--- src/rtl/uart_rx_pkg.sv ---
// Shared types and constants for the UART receive sequencer.
package uart_rx_pkg;

    typedef enum logic [2:0] {
        IDLE,
        START,
        DATA,
        PARITY,
        STOP
    } rx_state_t;

    localparam int MIN_PRESCALE   = 8;
    localparam int DEF_DATA_WIDTH = 8;

endpackage

--- src/rtl/uart_rx_sampler.sv ---
// Three-point majority vote around the middle of each bit period.
// The vote is registered after the third sample, so it is valid from edge P/2+2.
module uart_rx_sampler
    import uart_rx_pkg::*;
#(
    parameter int PRESCALE_W = 6
) (
    input  logic                  CLK,
    input  logic                  RST,
    input  logic                  RXD,
    input  logic [PRESCALE_W-1:0] E,
    input  logic [PRESCALE_W-1:0] P,
    output logic                  SAMPLED_BIT
);

    localparam logic [PRESCALE_W-1:0] ONE = PRESCALE_W'(1);

    logic [PRESCALE_W-1:0] mid;
    logic                  s0;
    logic                  s1;

    assign mid = P >> 1;

    always_ff @(posedge CLK) begin
        if (RST) begin
            s0          <= 1'b0;
            s1          <= 1'b0;
            SAMPLED_BIT <= 1'b0;
        end else begin
            if (E == mid - ONE) s0 <= RXD;
            if (E == mid) s1 <= RXD;
            if (E == mid + ONE) SAMPLED_BIT <= (s0 & s1) | (s0 & RXD) | (s1 & RXD);
        end
    end

endmodule

--- src/rtl/uart_rx_ctrl.sv ---
// UART receive sequencer: start detection, per-bit strobes for the deserializer
// and parity checker, stop-bit check and one status pulse per frame.
//
// state  | meaning
// IDLE   | line idle; RXD=0 starts a frame and latches PRESCALE/PARITY_EN
// START  | start bit; a high vote at the decision edge means a glitch
// DATA   | data bits, one DESER_EN strobe per bit at the decision edge
// PARITY | parity bit, one PAR_CHK_EN strobe, parity result captured
// STOP   | stop bit; at the decision edge return to IDLE and pulse status
module uart_rx_ctrl
    import uart_rx_pkg::*;
#(
    parameter int DATA_WIDTH = DEF_DATA_WIDTH,
    parameter int PRESCALE_W = 6
) (
    input  logic                          CLK,
    input  logic                          RST,
    input  logic                          RXD,
    input  logic                          PARITY_EN,
    input  logic [PRESCALE_W-1:0]         PRESCALE,
    input  logic                          PAR_ERR,
    output logic                          SAMPLED_BIT,
    output logic                          DESER_EN,
    output logic [$clog2(DATA_WIDTH)-1:0] BIT_IDX,
    output logic                          PAR_CHK_EN,
    output logic                          VALID_RX,
    output logic                          PARITY_ERROR,
    output logic                          STOP_ERROR,
    output logic                          BUSY
);

    localparam int                    CNT_W    = $clog2(DATA_WIDTH + 1);
    localparam logic [PRESCALE_W-1:0] P_ONE    = PRESCALE_W'(1);
    localparam logic [PRESCALE_W-1:0] P_TWO    = PRESCALE_W'(2);
    localparam logic [PRESCALE_W-1:0] P_MIN    = PRESCALE_W'(MIN_PRESCALE);
    localparam logic [CNT_W-1:0]      CNT_ONE  = CNT_W'(1);
    localparam logic [CNT_W-1:0]      CNT_LAST = CNT_W'(DATA_WIDTH);

    rx_state_t             state;
    rx_state_t             state_n;
    logic [PRESCALE_W-1:0] e_cnt;
    logic [PRESCALE_W-1:0] e_n;
    logic [PRESCALE_W-1:0] e_wrap;
    logic [PRESCALE_W-1:0] p_q;
    logic [PRESCALE_W-1:0] p_even;
    logic [PRESCALE_W-1:0] p_new;
    logic [PRESCALE_W-1:0] half;
    logic [CNT_W-1:0]      bit_cnt;
    logic [CNT_W-1:0]      bit_n;
    logic                  par_en_q;
    logic                  par_err_q;
    logic                  capture;
    logic                  par_cap;
    logic                  stop_done;
    logic                  at_d;
    logic                  at_end;

    // bit 0 dropped so the half-period is exact; short periods clamp up
    assign p_even = PRESCALE & ~P_ONE;
    assign p_new  = (p_even < P_MIN) ? P_MIN : p_even;

    assign half    = p_q >> 1;
    assign at_d    = (e_cnt == half + P_TWO);
    assign at_end  = (e_cnt == p_q - P_ONE);
    assign e_wrap  = at_end ? '0 : e_cnt + P_ONE;
    assign BUSY    = (state != IDLE);
    assign BIT_IDX = bit_cnt[$clog2(DATA_WIDTH)-1:0];

    uart_rx_sampler #(
        .PRESCALE_W(PRESCALE_W)
    ) u_sampler (
        .CLK        (CLK),
        .RST        (RST),
        .RXD        (RXD),
        .E          (e_cnt),
        .P          (p_q),
        .SAMPLED_BIT(SAMPLED_BIT)
    );

    always_comb begin
        state_n    = state;
        e_n        = e_wrap;
        bit_n      = bit_cnt;
        DESER_EN   = 1'b0;
        PAR_CHK_EN = 1'b0;
        capture    = 1'b0;
        par_cap    = 1'b0;
        stop_done  = 1'b0;
        case (state)
            IDLE: begin
                e_n   = '0;
                bit_n = '0;
                if (!RXD) begin
                    state_n = START;
                    e_n     = P_ONE;
                    capture = 1'b1;
                end
            end
            START: begin
                if (at_d && SAMPLED_BIT) begin
                    state_n = IDLE;
                    e_n     = '0;
                end else if (at_end) begin
                    state_n = DATA;
                end
            end
            DATA: begin
                if (at_d) begin
                    DESER_EN = 1'b1;
                    bit_n    = bit_cnt + CNT_ONE;
                end
                if (at_end && bit_cnt == CNT_LAST) state_n = par_en_q ? PARITY : STOP;
            end
            PARITY: begin
                if (at_d) begin
                    PAR_CHK_EN = 1'b1;
                    par_cap    = 1'b1;
                end
                if (at_end) state_n = STOP;
            end
            STOP: begin
                // leaving at the decision edge resynchronises early for back-to-back frames
                if (at_d) begin
                    stop_done = 1'b1;
                    state_n   = IDLE;
                    e_n       = '0;
                end
            end
            default: begin
                state_n = IDLE;
                e_n     = '0;
            end
        endcase
    end

    always_ff @(posedge CLK) begin
        if (RST) begin
            state        <= IDLE;
            e_cnt        <= '0;
            bit_cnt      <= '0;
            p_q          <= P_MIN;
            par_en_q     <= 1'b0;
            par_err_q    <= 1'b0;
            VALID_RX     <= 1'b0;
            PARITY_ERROR <= 1'b0;
            STOP_ERROR   <= 1'b0;
        end else begin
            state        <= state_n;
            e_cnt        <= e_n;
            bit_cnt      <= bit_n;
            VALID_RX     <= stop_done & SAMPLED_BIT & ~par_err_q;
            PARITY_ERROR <= stop_done & par_err_q;
            STOP_ERROR   <= stop_done & ~SAMPLED_BIT;
            if (capture) begin
                p_q       <= p_new;
                par_en_q  <= PARITY_EN;
                par_err_q <= 1'b0;
            end else if (par_cap) begin
                par_err_q <= PAR_ERR;
            end
        end
    end

endmodule

--- config.mk ---
export PLATFORM = ihp-sg13g2
export DESIGN_NAME = uart_rx_ctrl
export DESIGN_NICKNAME = d
export VERILOG_FILES = /design/src/rtl/uart_rx_pkg.sv /design/src/rtl/uart_rx_sampler.sv /design/src/rtl/uart_rx_ctrl.sv
export SDC_FILE = /design/constraint.sdc
export NUM_CORES = 1
export LEC_CHECK = 0
export ABC_AREA = 1
export BUFFER_PORTS_ARGS = -buffer_cell sg13g2_buf_1
export CAP_MARGIN = 15
export CORE_AREA = 17 17 88 105
export CTS_CLUSTER_SIZE = 7
export DETAILED_ROUTE_END_ITERATION = 8
export DIE_AREA = 0 0 105 122
export GPL_TIMING_DRIVEN = 0
export PLACE_DENSITY = 0.82
export SYNTH_ARGS = -nofsm -noshare
export SYNTH_HDL_FRONTEND = slang
export SYNTH_SLANG_ARGS = --single-unit
--- constraint.sdc ---
create_clock -name CLK -period 1.3 [get_ports CLK]
set_input_delay 0.26 -clock CLK [delete_from_list [all_inputs] [get_ports CLK]]
set_output_delay 0.26 -clock CLK [all_outputs]
set_load 0.03 [all_outputs]
==> flow_metrics.py, run 1 <==
metrics = {
    "status": {
        "status": "finished with violations",
        "violations": "setup timing",
    },
    "place": {
        "dp_hpwl_um": 4060,
        "gp_congestion": 0.504,
        "post_dp_cell_area_um2": 3400,
        "portBuffers": 19,
        "numPlacedInstances": 272,
    },
    "sta": {
        "finalSetupViolCount": 17,
        "skew_ns": 0.00672,
        "max_slew_margin_pct": 90.9,
        "period_minus_slack_ns": 1.57,
        "worst_slew_pin_slew_ns": 0.228,
        "fin_ws_ns": -0.266,
        "hold_violations": 0,
        "min_period_over_period_pct": 120,
        "drv_fanout": 0,
        "rsz0062_at_grt": "yes",
        "whs_ns": 0.222,
        "final_max_slew_viol_count": 0,
        "fmax_ghz": 0.639,
    },
    "layout": {
        "drive_gt1_share_pct": 19.9,
        "diodes": 0,
        "stdcell_count": 326,
        "fin_nets": 337,
        "regArea_um2": 1290,
        "stdcell_area_um2": 3990,
        "area_growth_pct": 29.6,
        "fill_cells": 273,
        "multi_input_area_um2": 1680,
    },
    "logic_synthesis": {
        "synth_cells": 227,
        "synth_area_um2": 3080,
        "ys_warn_count": 1,
        "ys_seq_area_share_pct": 41.4,
        "synth_cell_types": 26,
        "synth-seq-cells": 26,
        "avgSynthCellArea_um2": 13.5,
    },
    "routing": {
        "wl_metal4_um": 595,
        "avgRoutedWirePerCell_um": 19.5,
        "vias": 1795,
        "wirelength_metal2_um": 3410,
        "route.metal3.wl_um": 2340,
        "viasPerCell": 5.51,
        "drt_iter0_drc": 138,
        "antenna_left": 0,
        "drtPass1Iterations": 4,
        "routed_wl_um": 6350,
        "drcViolationCount": 0,
    },
    "die": {
        "start_util_pct": 52.4,
        "die_w_um": 105,
        "rows": 22,
        "core_um2": 5870,
        "tap_cells": 0,
        "ios": 21,
        "die_h_um": 122,
        "dieArea_um2": 12800,
    },
    "min_path": {
        "hp-class": "in -> reg",
    },
    "critical_path": {
        "crit_family": "buffers and inverters",
        "crit_chain": "xnor2_1 > buf_1 > nand2_1 > a21oi_2 > nor2_2 > inv_2 > nor2b_2 > buf_1 > nand2_2 > inv_2 > buf_8",
        "cp_data_required_time_ns": 1.04,
        "cp-start-kind": "flip-flop",
        "slowest_stage": "dfrbpq_2",
        "crit_type": "reg -> out",
        "critPathMaxFanout": 4,
        "crit_path_end_kind": "primary output",
        "slowest_delay_ns": 0.20,
        "cp_data_arrival_time_ns": 1.31,
        "path_buf_inv": 5,
    },
    "clocking": {
        "numCtsBuffers": 5,
        "clock_path_buffers": 2,
        "clock_sinks": 26,
        "root_buffer": "buf_4",
        "cts.clk_slew.worst_paths_ns": 0.05,
        "cts_hold_buf": 0,
        "clock_latency_ns": 0.20,
        "cts_tree": "done",
        "htree_levels": 2,
    },
    "global_routing": {
        "grt_pass1_wl_um": 9590,
        "gr-total-overflow": 0,
        "antenna_found_initial": 0,
        "grt_start_max_net_pins": 9,
        "grt_usage_pct": 6.84,
        "grt_pass1_vias": 1659,
    },
    "power": {
        "vdd_ir_drop_max_mv": 7.29,
        "leakage_uw": 0.141,
        "power_density_nw_per_um2": 736,
    },
    "flow_run": {
        "cap_violations": 0,
    },
}
-- layout by cell type (no fill, tap or decap), types with 14 or more instances in the layout --
| master | instances |
|---|---|
| inv_1 | 25 |
| buf_1 | 61 |
| dfrbpq_1 | 16 |
| a21oi_1 | 18 |
| nand2_1 | 25 |
| o21ai_1 | 18 |
| tiehi | 26 |
| nor2_1 | 19 |
| nand3_1 | 14 |
| xnor2_1 | 19 |
-- per-layer routing --
metal	vias up	GRT usage [%]	part of all wire [%]
Metal4	0	0.389	9.4
Metal2	772	19.0	54
Metal3	97	9.34	37
Metal1	926	-	-
Metal5	-	0	0
-- per-stage QoR --
step                      setup TNS, ns  util [%]  setup slack [ns]  total power, µW
after detailed placement          -2.67      58.0            -0.234             2330
after floorplan                       0         -            0.0161             2130
after global routing              -5.39      67.9            -0.355             3120
after global placement            -2.11      57.9            -0.225             2300
final                             -3.23      67.9            -0.266             2930
after CTS                         -1.90      65.4            -0.214             2790
-- power breakdown --
part	switching (µW)	internal, µW
logic	733	518
clock network	175	147
registers	86.4	1270
total	995	1940
-- final timing paths --
kind                                                          from                       to  slack, ns  cells past startpoint
worst min register to register  u_sampler.SAMPLED_BIT$_SDFFE_PP0P_    STOP_ERROR$_SDFF_PP0_       0.28                      1
worst min-delay path                                   PRESCALE[2]      p_q[2]$_SDFFE_PP0P_       0.22                      3
worst max-delay path                           e_cnt[4]$_SDFF_PP0_                 DESER_EN      -0.27                     11
worst max register to register                 e_cnt[4]$_SDFF_PP0_  bit_cnt[2]$_SDFFE_PP0P_      -0.25                     14
-- what timing repair did --
item | in CTS | in global routing
setup buffers | 37 | 24
endpoints found under the hold margin | 0 | 0
setup endpoints to repair | 18 | 22
pin swaps | 15 | 19
gates resized for setup | 26 | 18
-- tightest hold or removal path, delay by kind of cell --
| kind | cells | cell delay (ns) |
|---|---|---|
| buffers and inverters | 1 | 0.05 |
| and+or+nand+nor | 1 | 0.04 |
| AOI/OAI and AO/OA | 1 | 0.04 |
-- kinds of logic after synthesis --
| kind of cell | share of synthesized area (%) |
|---|---|
| simple gates | 29.8 |
| other cells | 0.236 |
| compound gates | 12.3 |
| buf+inv | 6.31 |
| xor+xnor | 9.91 |
| flops | 41.4 |
-- flip-flops by register name (all words and copies together), names as in the netlist --
register and cells:
bit_cnt 4, p_q 5, par_en_q 1, STOP_ERROR 1, VALID_RX 1, PARITY_ERROR 1, u_sampler.SAMPLED_BIT 1, u_sampler.s1 1
u_sampler.s0 1, par_err_q 1, e_cnt 6, state 3
-- synthesized netlist by cell type --
cell      instances  area [µm²]
buf_1             4        29.0
nor2b_1           2        18.1
nor2_2            6        65.3
tiehi             1        7.26
nand2b_2          1        14.5
a21oi_1          20         181
a21o_1            1        12.7
xor2_1            2        29.0
nand2b_1          3        27.2
nand3b_1          3        38.1
nor3_1            7        63.5
nor2b_2           4        50.8
nor2_1           23         167
and2_1            1        9.07
xnor2_1          19         276
inv_1            29         158
nand3_1          14         127
nand4_1           3        32.7
dfrbpq_1         26        1270
inv_2             1        7.26
a22oi_1           2        21.7
o21ai_1          18         163
nor4_1            1        10.9
nand2_2           6        65.3
nor3_2            1        16.3
nand2_1          29         210
-- area by class of cell --
class                           instances  area share, %
Multi-Input combinational cell        166           42.1
Sequential cell                        26           32.4
Timing Repair Buffer                   67           13.5
Tie cell                               26           4.73
Inverter                               30           4.42
Clock buffer                            5           1.82
Buffer                                  4          0.728
Clock inverter                          2          0.273
(Power assumes the default switching activity.)
==> inputs of run 2 (changes only) <==
- ABC_CLOCK_PERIOD_IN_PS: not set -> 1300
- CELL_PAD_IN_SITES_DETAIL_PLACEMENT: not set -> 1
- CELL_PAD_IN_SITES_GLOBAL_PLACEMENT: not set -> 1
- CORE_AREA: 17 17 88 105 -> 17 17 98 116
- DIE_AREA: 0 0 105 122 -> 0 0 115 133
==> run 2 against run 1 <==
- register-to-register slack worse by 0.02 ns
- via count down 4.1%
- cell count down 3.4%
- highest routed layer unchanged
- global-route usage down 0.39 points
- utilization down 17 points
- critical path type unchanged
- the flow still finishes with violations (setup timing)
- critical endpoint unchanged
- sequential power about the same
- first-iteration DRC count down 41%
==> flow_metrics.py, run 2 (same netlist as run 1, synthesis figures left out) <==
metrics = {
    "power": {
        "combPwrFrac_pct": 42.6,
        "seqPwrFrac_pct": 46.5,
        "power_switching_uw": 1030,
        "clkPwrFrac_pct": 10.9,
        "internal-power_uw": 1920,
        "leakage_uw": 0.209,
        "vdd_ir_drop_max_mv": 6.33,
        "power_density_nw_per_um2": 756,
        "sw_frac_of_total_pct": 34.9,
    },
    "global_routing": {
        "grt_pass1_wl_um": 10900,
        "grt_pass1_vias": 1767,
        "antenna_found_initial": 0,
        "grt_start_max_net_pins": 9,
        "gr-total-overflow": 0,
        "grt_usage_pct": 6.45,
    },
    "die": {
        "ios": 21,
        "rows": 25,
        "tap_cells": 0,
        "die_h_um": 133,
        "dieArea_um2": 15300,
        "start_util_pct": 40.4,
        "die_w_um": 115,
        "core_um2": 7620,
    },
    "layout": {
        "diodes": 0,
        "drive_gt1_share_pct": 20.3,
        "reg_top3": "e_cnt: 6 flops, p_q: 5 flops, bit_cnt: 4 flops",
        "final_cell_mix": "53 x buf_1, 26 x tiehi, 26 x inv_1",
        "area_growth_pct": 27.0,
        "largest_register_ff_count": 6,
        "fin_nets": 326,
        "layout_commonest_cell": "buf_1",
        "fill_cells": 594,
        "stdcell_area_um2": 3910,
        "top_register": "e_cnt",
        "stdcell_count": 315,
    },
    "clocking": {
        "clock_sinks": 26,
        "clock_path_buffers": 2,
        "root_buffer": "buf_4",
        "cts_tree": "done",
        "cts.clk_slew.worst_paths_ns": 0.05,
        "cts_hold_buf": 0,
        "htree_levels": 2,
        "clock_latency_ns": 0.20,
        "numCtsBuffers": 5,
    },
    "flow_run": {
        "cap_violations": 0,
    },
    "sta": {
        "min_period_over_period_pct": 123,
        "drv_fanout": 0,
        "fmax_ghz": 0.625,
        "fin_ws_ns": -0.301,
        "final_max_slew_viol_count": 0,
        "rsz0062_at_grt": "yes",
        "worst_slew_pin_slew_ns": 0.238,
        "period_minus_slack_ns": 1.60,
        "max_slew_margin_pct": 90.5,
        "finalSetupViolCount": 16,
        "hold_violations": 0,
        "skew_ns": 0.00384,
    },
    "critical_path": {
        "setup.worst_path.end": "DESER_EN",
        "reg2reg_from": "p_q[2]$_SDFFE_PP0P_",
        "critPathLaunch": "p_q[2]$_SDFFE_PP0P_",
        "cp-start-kind": "flip-flop",
        "ff2ff_setup_slack_ns": -0.27,
        "crit_type": "reg -> out",
        "crit_path_end_kind": "primary output",
        "critPathMaxFanout": 4,
        "reg2reg_depth": 14,
        "worstReg2RegEnd": "state[0]$_SDFFE_PP0P_",
        "cp_data_arrival_time_ns": 1.34,
        "cp_data_required_time_ns": 1.04,
    },
    "place": {
        "place_ws_ns": -0.274,
        "gp_congestion": 0.467,
        "dp_hpwl_um": 4640,
        "post_dp_cell_area_um2": 3400,
        "numPlacedInstances": 272,
        "portBuffers": 19,
    },
    "routing": {
        "drtPass1Iterations": 4,
        "vias": 1721,
        "routed_wl_um": 6780,
        "viasPerCell": 5.46,
        "avgRoutedWirePerCell_um": 21.5,
        "drcViolationCount": 0,
        "antenna_left": 0,
        "drt_iter0_drc": 82,
    },
    "min_path": {
        "hp-class": "in -> reg",
        "holdPathStages": 3,
    },
    "status": {
        "status": "finished with violations",
        "violations": "setup timing",
    },
}
## run 2: cell types whose count changed in the layout (fill, tap and decap cells not counted), sizes merged
cell  before  now
buf       76   65
## run 2: worst min-delay path by stage
| stage | endpoint | slack [ns] | startpoint |
|---|---|---|---|
| finish | p_q[1]$_SDFFE_PP0P_ | 0.23 | PRESCALE[1] |
| global route | p_q[2]$_SDFFE_PP0P_ | 0.22 | PRESCALE[2] |
| CTS | p_q[1]$_SDFFE_PP0P_ | 0.22 | PRESCALE[1] |
| detailed placement | STOP_ERROR$_SDFF_PP0_ | 0.27 | u_sampler.SAMPLED_BIT$_SDFFE_PP0P_ |
| global placement | STOP_ERROR$_SDFF_PP0_ | 0.27 | u_sampler.SAMPLED_BIT$_SDFFE_PP0P_ |
| floorplan | VALID_RX$_SDFF_PP0_ | 0.25 | par_err_q$_SDFFE_PP0P_ |
## run 2: cell type report
class / instances / area (µm²) / area share [%]
flip-flops and latches: 26 / 1290 / 33.0
multi-input cells: 166 / 1690 / 43.2
inverters: 30 / 174 / 4.46
plain buffers: 4 / 29.0 / 0.743
clock buffers: 5 / 72.6 / 1.86
clock inverters: 2 / 10.9 / 0.279
tie cells: 26 / 189 / 4.83
repair buffers: 56 / 454 / 11.6
## run 2: worst max-delay path: stages (launching register included)
cell,delay (ns)
dfrbpq_2,0.22
xor2_1,0.17
nand2_2,0.09
nor2_2,0.11
nand2_2,0.06
nor2_2,0.07
inv_2,0.03
nor2b_2,0.09
buf_2,0.11
nand2_2,0.06
inv_2,0.04
buf_8,0.08
## run 2: power by group through the flow
stage	logic, µW	registers, µW	clock network, µW
2_1_floorplan	783	1350	0
3_3_place_gp	944	1380	0
3_5_place_dp	970	1390	0
4_1_cts	1140	1370	335
5_1_grt	1400	1390	362
6_report	1260	1370	323
## run 2: layer usage
| metal | vias up | global-route usage [%] | routed length (µm) |
|---|---|---|---|
| Metal4 | 0 | 0 | 227 |
| Metal1 | 906 | - | - |
| Metal2 | 767 | 18.2 | 4140 |
| Metal5 | - | 0 | 0 |
| Metal3 | 48 | 8.57 | 2410 |
## run 2: through the flow
stage	TNS [ns]	hold slack (ns)	total power, µW	util (%)
after floorplan	0	0.247	2130	-
after global placement	-2.79	0.272	2330	44.5
after detailed placement	-3.46	0.267	2360	44.6
after CTS	-2.81	0.217	2840	50.1
after global routing	-5.36	0.217	3140	51.3
final	-3.50	0.225	2950	51.3
## run 2: what timing repair did
action,CTS,global route
pin swaps,11,14
resized for setup,25,18
setup endpoints to repair,19,25
setup buffers,54,16
==> inputs of run 3 (changes only) <==
- BUFFER_PORTS_ARGS: -buffer_cell sg13g2_buf_1 -> -buffer_cell sg13g2_buf_2
- TNS_END_PERCENT: not set -> 1
==> run 3 against run 2 <==
- the run still ends with setup timing unresolved
- maximum frequency fell by 1.7%
- critical endpoint is now u_sampler.SAMPLED_BIT$_SDFFE_PP0P_
- combinational power barely moved
- utilization grew 1.1 points
- critical path type is now reg -> reg
- global-route usage increased by 0.32 points
- register-to-register slack worse by 0.06 ns
==> flow_metrics.py, run 3 (same netlist as run 1, synthesis figures left out) <==
metrics = {
    "critical_path": {
        "reg2reg_depth": 15,
        "worstReg2RegEnd": "u_sampler.SAMPLED_BIT$_SDFFE_PP0P_",
        "reg2reg_from": "p_q[2]$_SDFFE_PP0P_",
        "cp-start-kind": "flip-flop",
        "crit_type": "reg -> reg",
        "cp_data_arrival_time_ns": 1.72,
        "cp_data_required_time_ns": 1.39,
        "crit_path_end_kind": "flip-flop",
        "ff2ff_setup_slack_ns": -0.33,
        "critPathMaxFanout": 4,
    },
    "die": {
        "die_w_um": 115,
        "die_h_um": 133,
        "start_util_pct": 40.4,
        "ios": 21,
        "rows": 25,
        "core_um2": 7620,
        "tap_cells": 0,
        "dieArea_um2": 15300,
    },
    "place": {
        "numPlacedInstances": 272,
        "dp_hpwl_um": 4750,
        "place_ws_ns": -0.280,
        "portBuffers": 19,
        "gp_congestion": 0.467,
    },
    "layout": {
        "diodes": 0,
        "area_growth_pct": 29.7,
        "fin_nets": 337,
        "fill_cells": 589,
        "largest_register_ff_count": 6,
        "reg_top3": "e_cnt: 6 flops, p_q: 5 flops, bit_cnt: 4 flops",
        "layout_commonest_cell": "buf_1",
        "stdcell_count": 326,
        "final_cell_mix": "46 x buf_1, 26 x tiehi, 26 x inv_1",
        "fin_util_pct": 52.4,
        "top_register": "e_cnt",
        "drive_gt1_share_pct": 23.9,
    },
    "min_path": {
        "hp-class": "in -> reg",
        "hp-start": "PRESCALE[2]",
        "holdPathStages": 3,
        "hold_end": "p_q[2]$_SDFFE_PP0P_",
    },
    "global_routing": {
        "grt_start_max_net_pins": 9,
        "antenna_found_initial": 0,
        "grt_usage_pct": 6.77,
        "grt_pass1_wl_um": 11400,
        "gr-total-overflow": 0,
        "grt_pass1_vias": 1818,
    },
    "clocking": {
        "clock_latency_ns": 0.20,
        "clock_sinks": 26,
        "clock_path_buffers": 2,
        "htree_levels": 2,
        "cts_hold_buf": 0,
        "cts.clk_slew.worst_paths_ns": 0.05,
        "numCtsBuffers": 5,
        "cts_tree": "done",
        "root_buffer": "buf_4",
    },
    "sta": {
        "final_max_slew_viol_count": 0,
        "hold_violations": 0,
        "fin_ws_ns": -0.328,
        "drv_fanout": 0,
        "rsz0062_at_grt": "yes",
        "min_period_over_period_pct": 125,
        "period_minus_slack_ns": 1.63,
        "whs_ns": 0.226,
        "max_slew_margin_pct": 90.3,
        "worst_slew_pin_slew_ns": 0.244,
        "fmax_ghz": 0.614,
        "skew_ns": 0.00475,
        "finalSetupViolCount": 18,
    },
    "routing": {
        "routed_wl_um": 7380,
        "drcViolationCount": 0,
        "viasPerCell": 5.48,
        "drtPass1Iterations": 5,
        "antenna_left": 0,
        "vias": 1787,
        "avgRoutedWirePerCell_um": 22.6,
        "drt_iter0_drc": 101,
    },
    "power": {
        "vdd_ir_drop_max_mv": 9.18,
        "clkPwrFrac_pct": 11.1,
        "internal-power_uw": 1930,
        "sw_frac_of_total_pct": 34.5,
        "leakage_uw": 0.204,
        "combPwrFrac_pct": 42.9,
        "power_density_nw_per_um2": 739,
        "seqPwrFrac_pct": 46.0,
        "power_switching_uw": 1020,
        "finalPower_uw": 2950,
    },
    "status": {
        "status": "finished with violations",
        "violations": "setup timing",
    },
    "flow_run": {
        "cap_violations": 0,
    },
}
## run 3: worst max-delay path by stage
| stage | startpoint | end | slack, ns | depth (start not counted) |
|---|---|---|---|---|
| 6_report | p_q[2]$_SDFFE_PP0P_ | u_sampler.SAMPLED_BIT$_SDFFE_PP0P_ | -0.33 | 15 |
| 5_1_grt | p_q[2]$_SDFFE_PP0P_ | u_sampler.SAMPLED_BIT$_SDFFE_PP0P_ | -0.46 | 15 |
| 3_5_place_dp | p_q[5]$_SDFFE_PP0P_ | e_cnt[5]$_SDFF_PP0_ | -0.28 | 10 |
| 4_1_cts | p_q[2]$_SDFFE_PP0P_ | PAR_CHK_EN | -0.26 | 10 |
| 2_1_floorplan | p_q[3]$_SDFFE_PP1P_ | PAR_CHK_EN | 0.02 | 9 |
| 3_3_place_gp | p_q[5]$_SDFFE_PP0P_ | e_cnt[5]$_SDFF_PP0_ | -0.24 | 10 |
## run 3: power groups by stage
stage	sequential, µW	combinational [µW]	clock [µW]
final	1350	1260	328
after global routing	1370	1410	364
after CTS	1350	1180	341
after detailed placement	1390	980	0
after global placement	1390	953	0
after floorplan	1350	783	0
## run 3: area by class of cell
cell class              instances  area (µm²)  share of cell area (%)
inverters                      30         174                    4.37
repair buffers                 67         561                    14.1
flip-flops and latches         26        1290                    32.4
multi-input cells             166        1660                    41.7
tie cells                      26         189                    4.73
plain buffers                   4        29.0                   0.728
clock buffers                   5        72.6                    1.82
clock inverters                 2        10.9                   0.273
## run 3: through the flow
stage / setup TNS (ns) / area, µm²
after floorplan: 0 / 3260
final: -3.29 / 3990
after detailed placement: -3.46 / 3440
after CTS: -2.16 / 3920
after global placement: -2.62 / 3430
after global routing: -5.45 / 3990
## run 3: routing by layer
| metal | track usage [%] | up-vias | wire (µm) |
|---|---|---|---|
| Metal4 | 0.695 | 0 | 500 |
| Metal1 | - | 929 | - |
| Metal5 | 0 | - | 0 |
| Metal3 | 8.43 | 69 | 2440 |
| Metal2 | 19.1 | 789 | 4440 |
## run 3: worst max-delay path: stages (launching register included)
cell and delay [ns]:
dfrbpq_2 0.22, xor2_1 0.14, buf_1 0.10, buf_1 0.08, buf_1 0.07, buf_1 0.06
buf_1 0.06, buf_1 0.06, buf_1 0.09, xnor2_1 0.11, nand2_1 0.08, nor3_2 0.13
o21ai_1 0.12, buf_1 0.10, a21oi_1 0.08, nor2_1 0.04
## run 3: timing repair
| item | 4_1_cts | 5_1_grt |
|---|---|---|
| pin swaps | 13 | 11 |
| gates resized for setup | 28 | 9 |
| setup buffers | 42 | 8 |
| endpoints found under the setup margin | 19 | 24 |
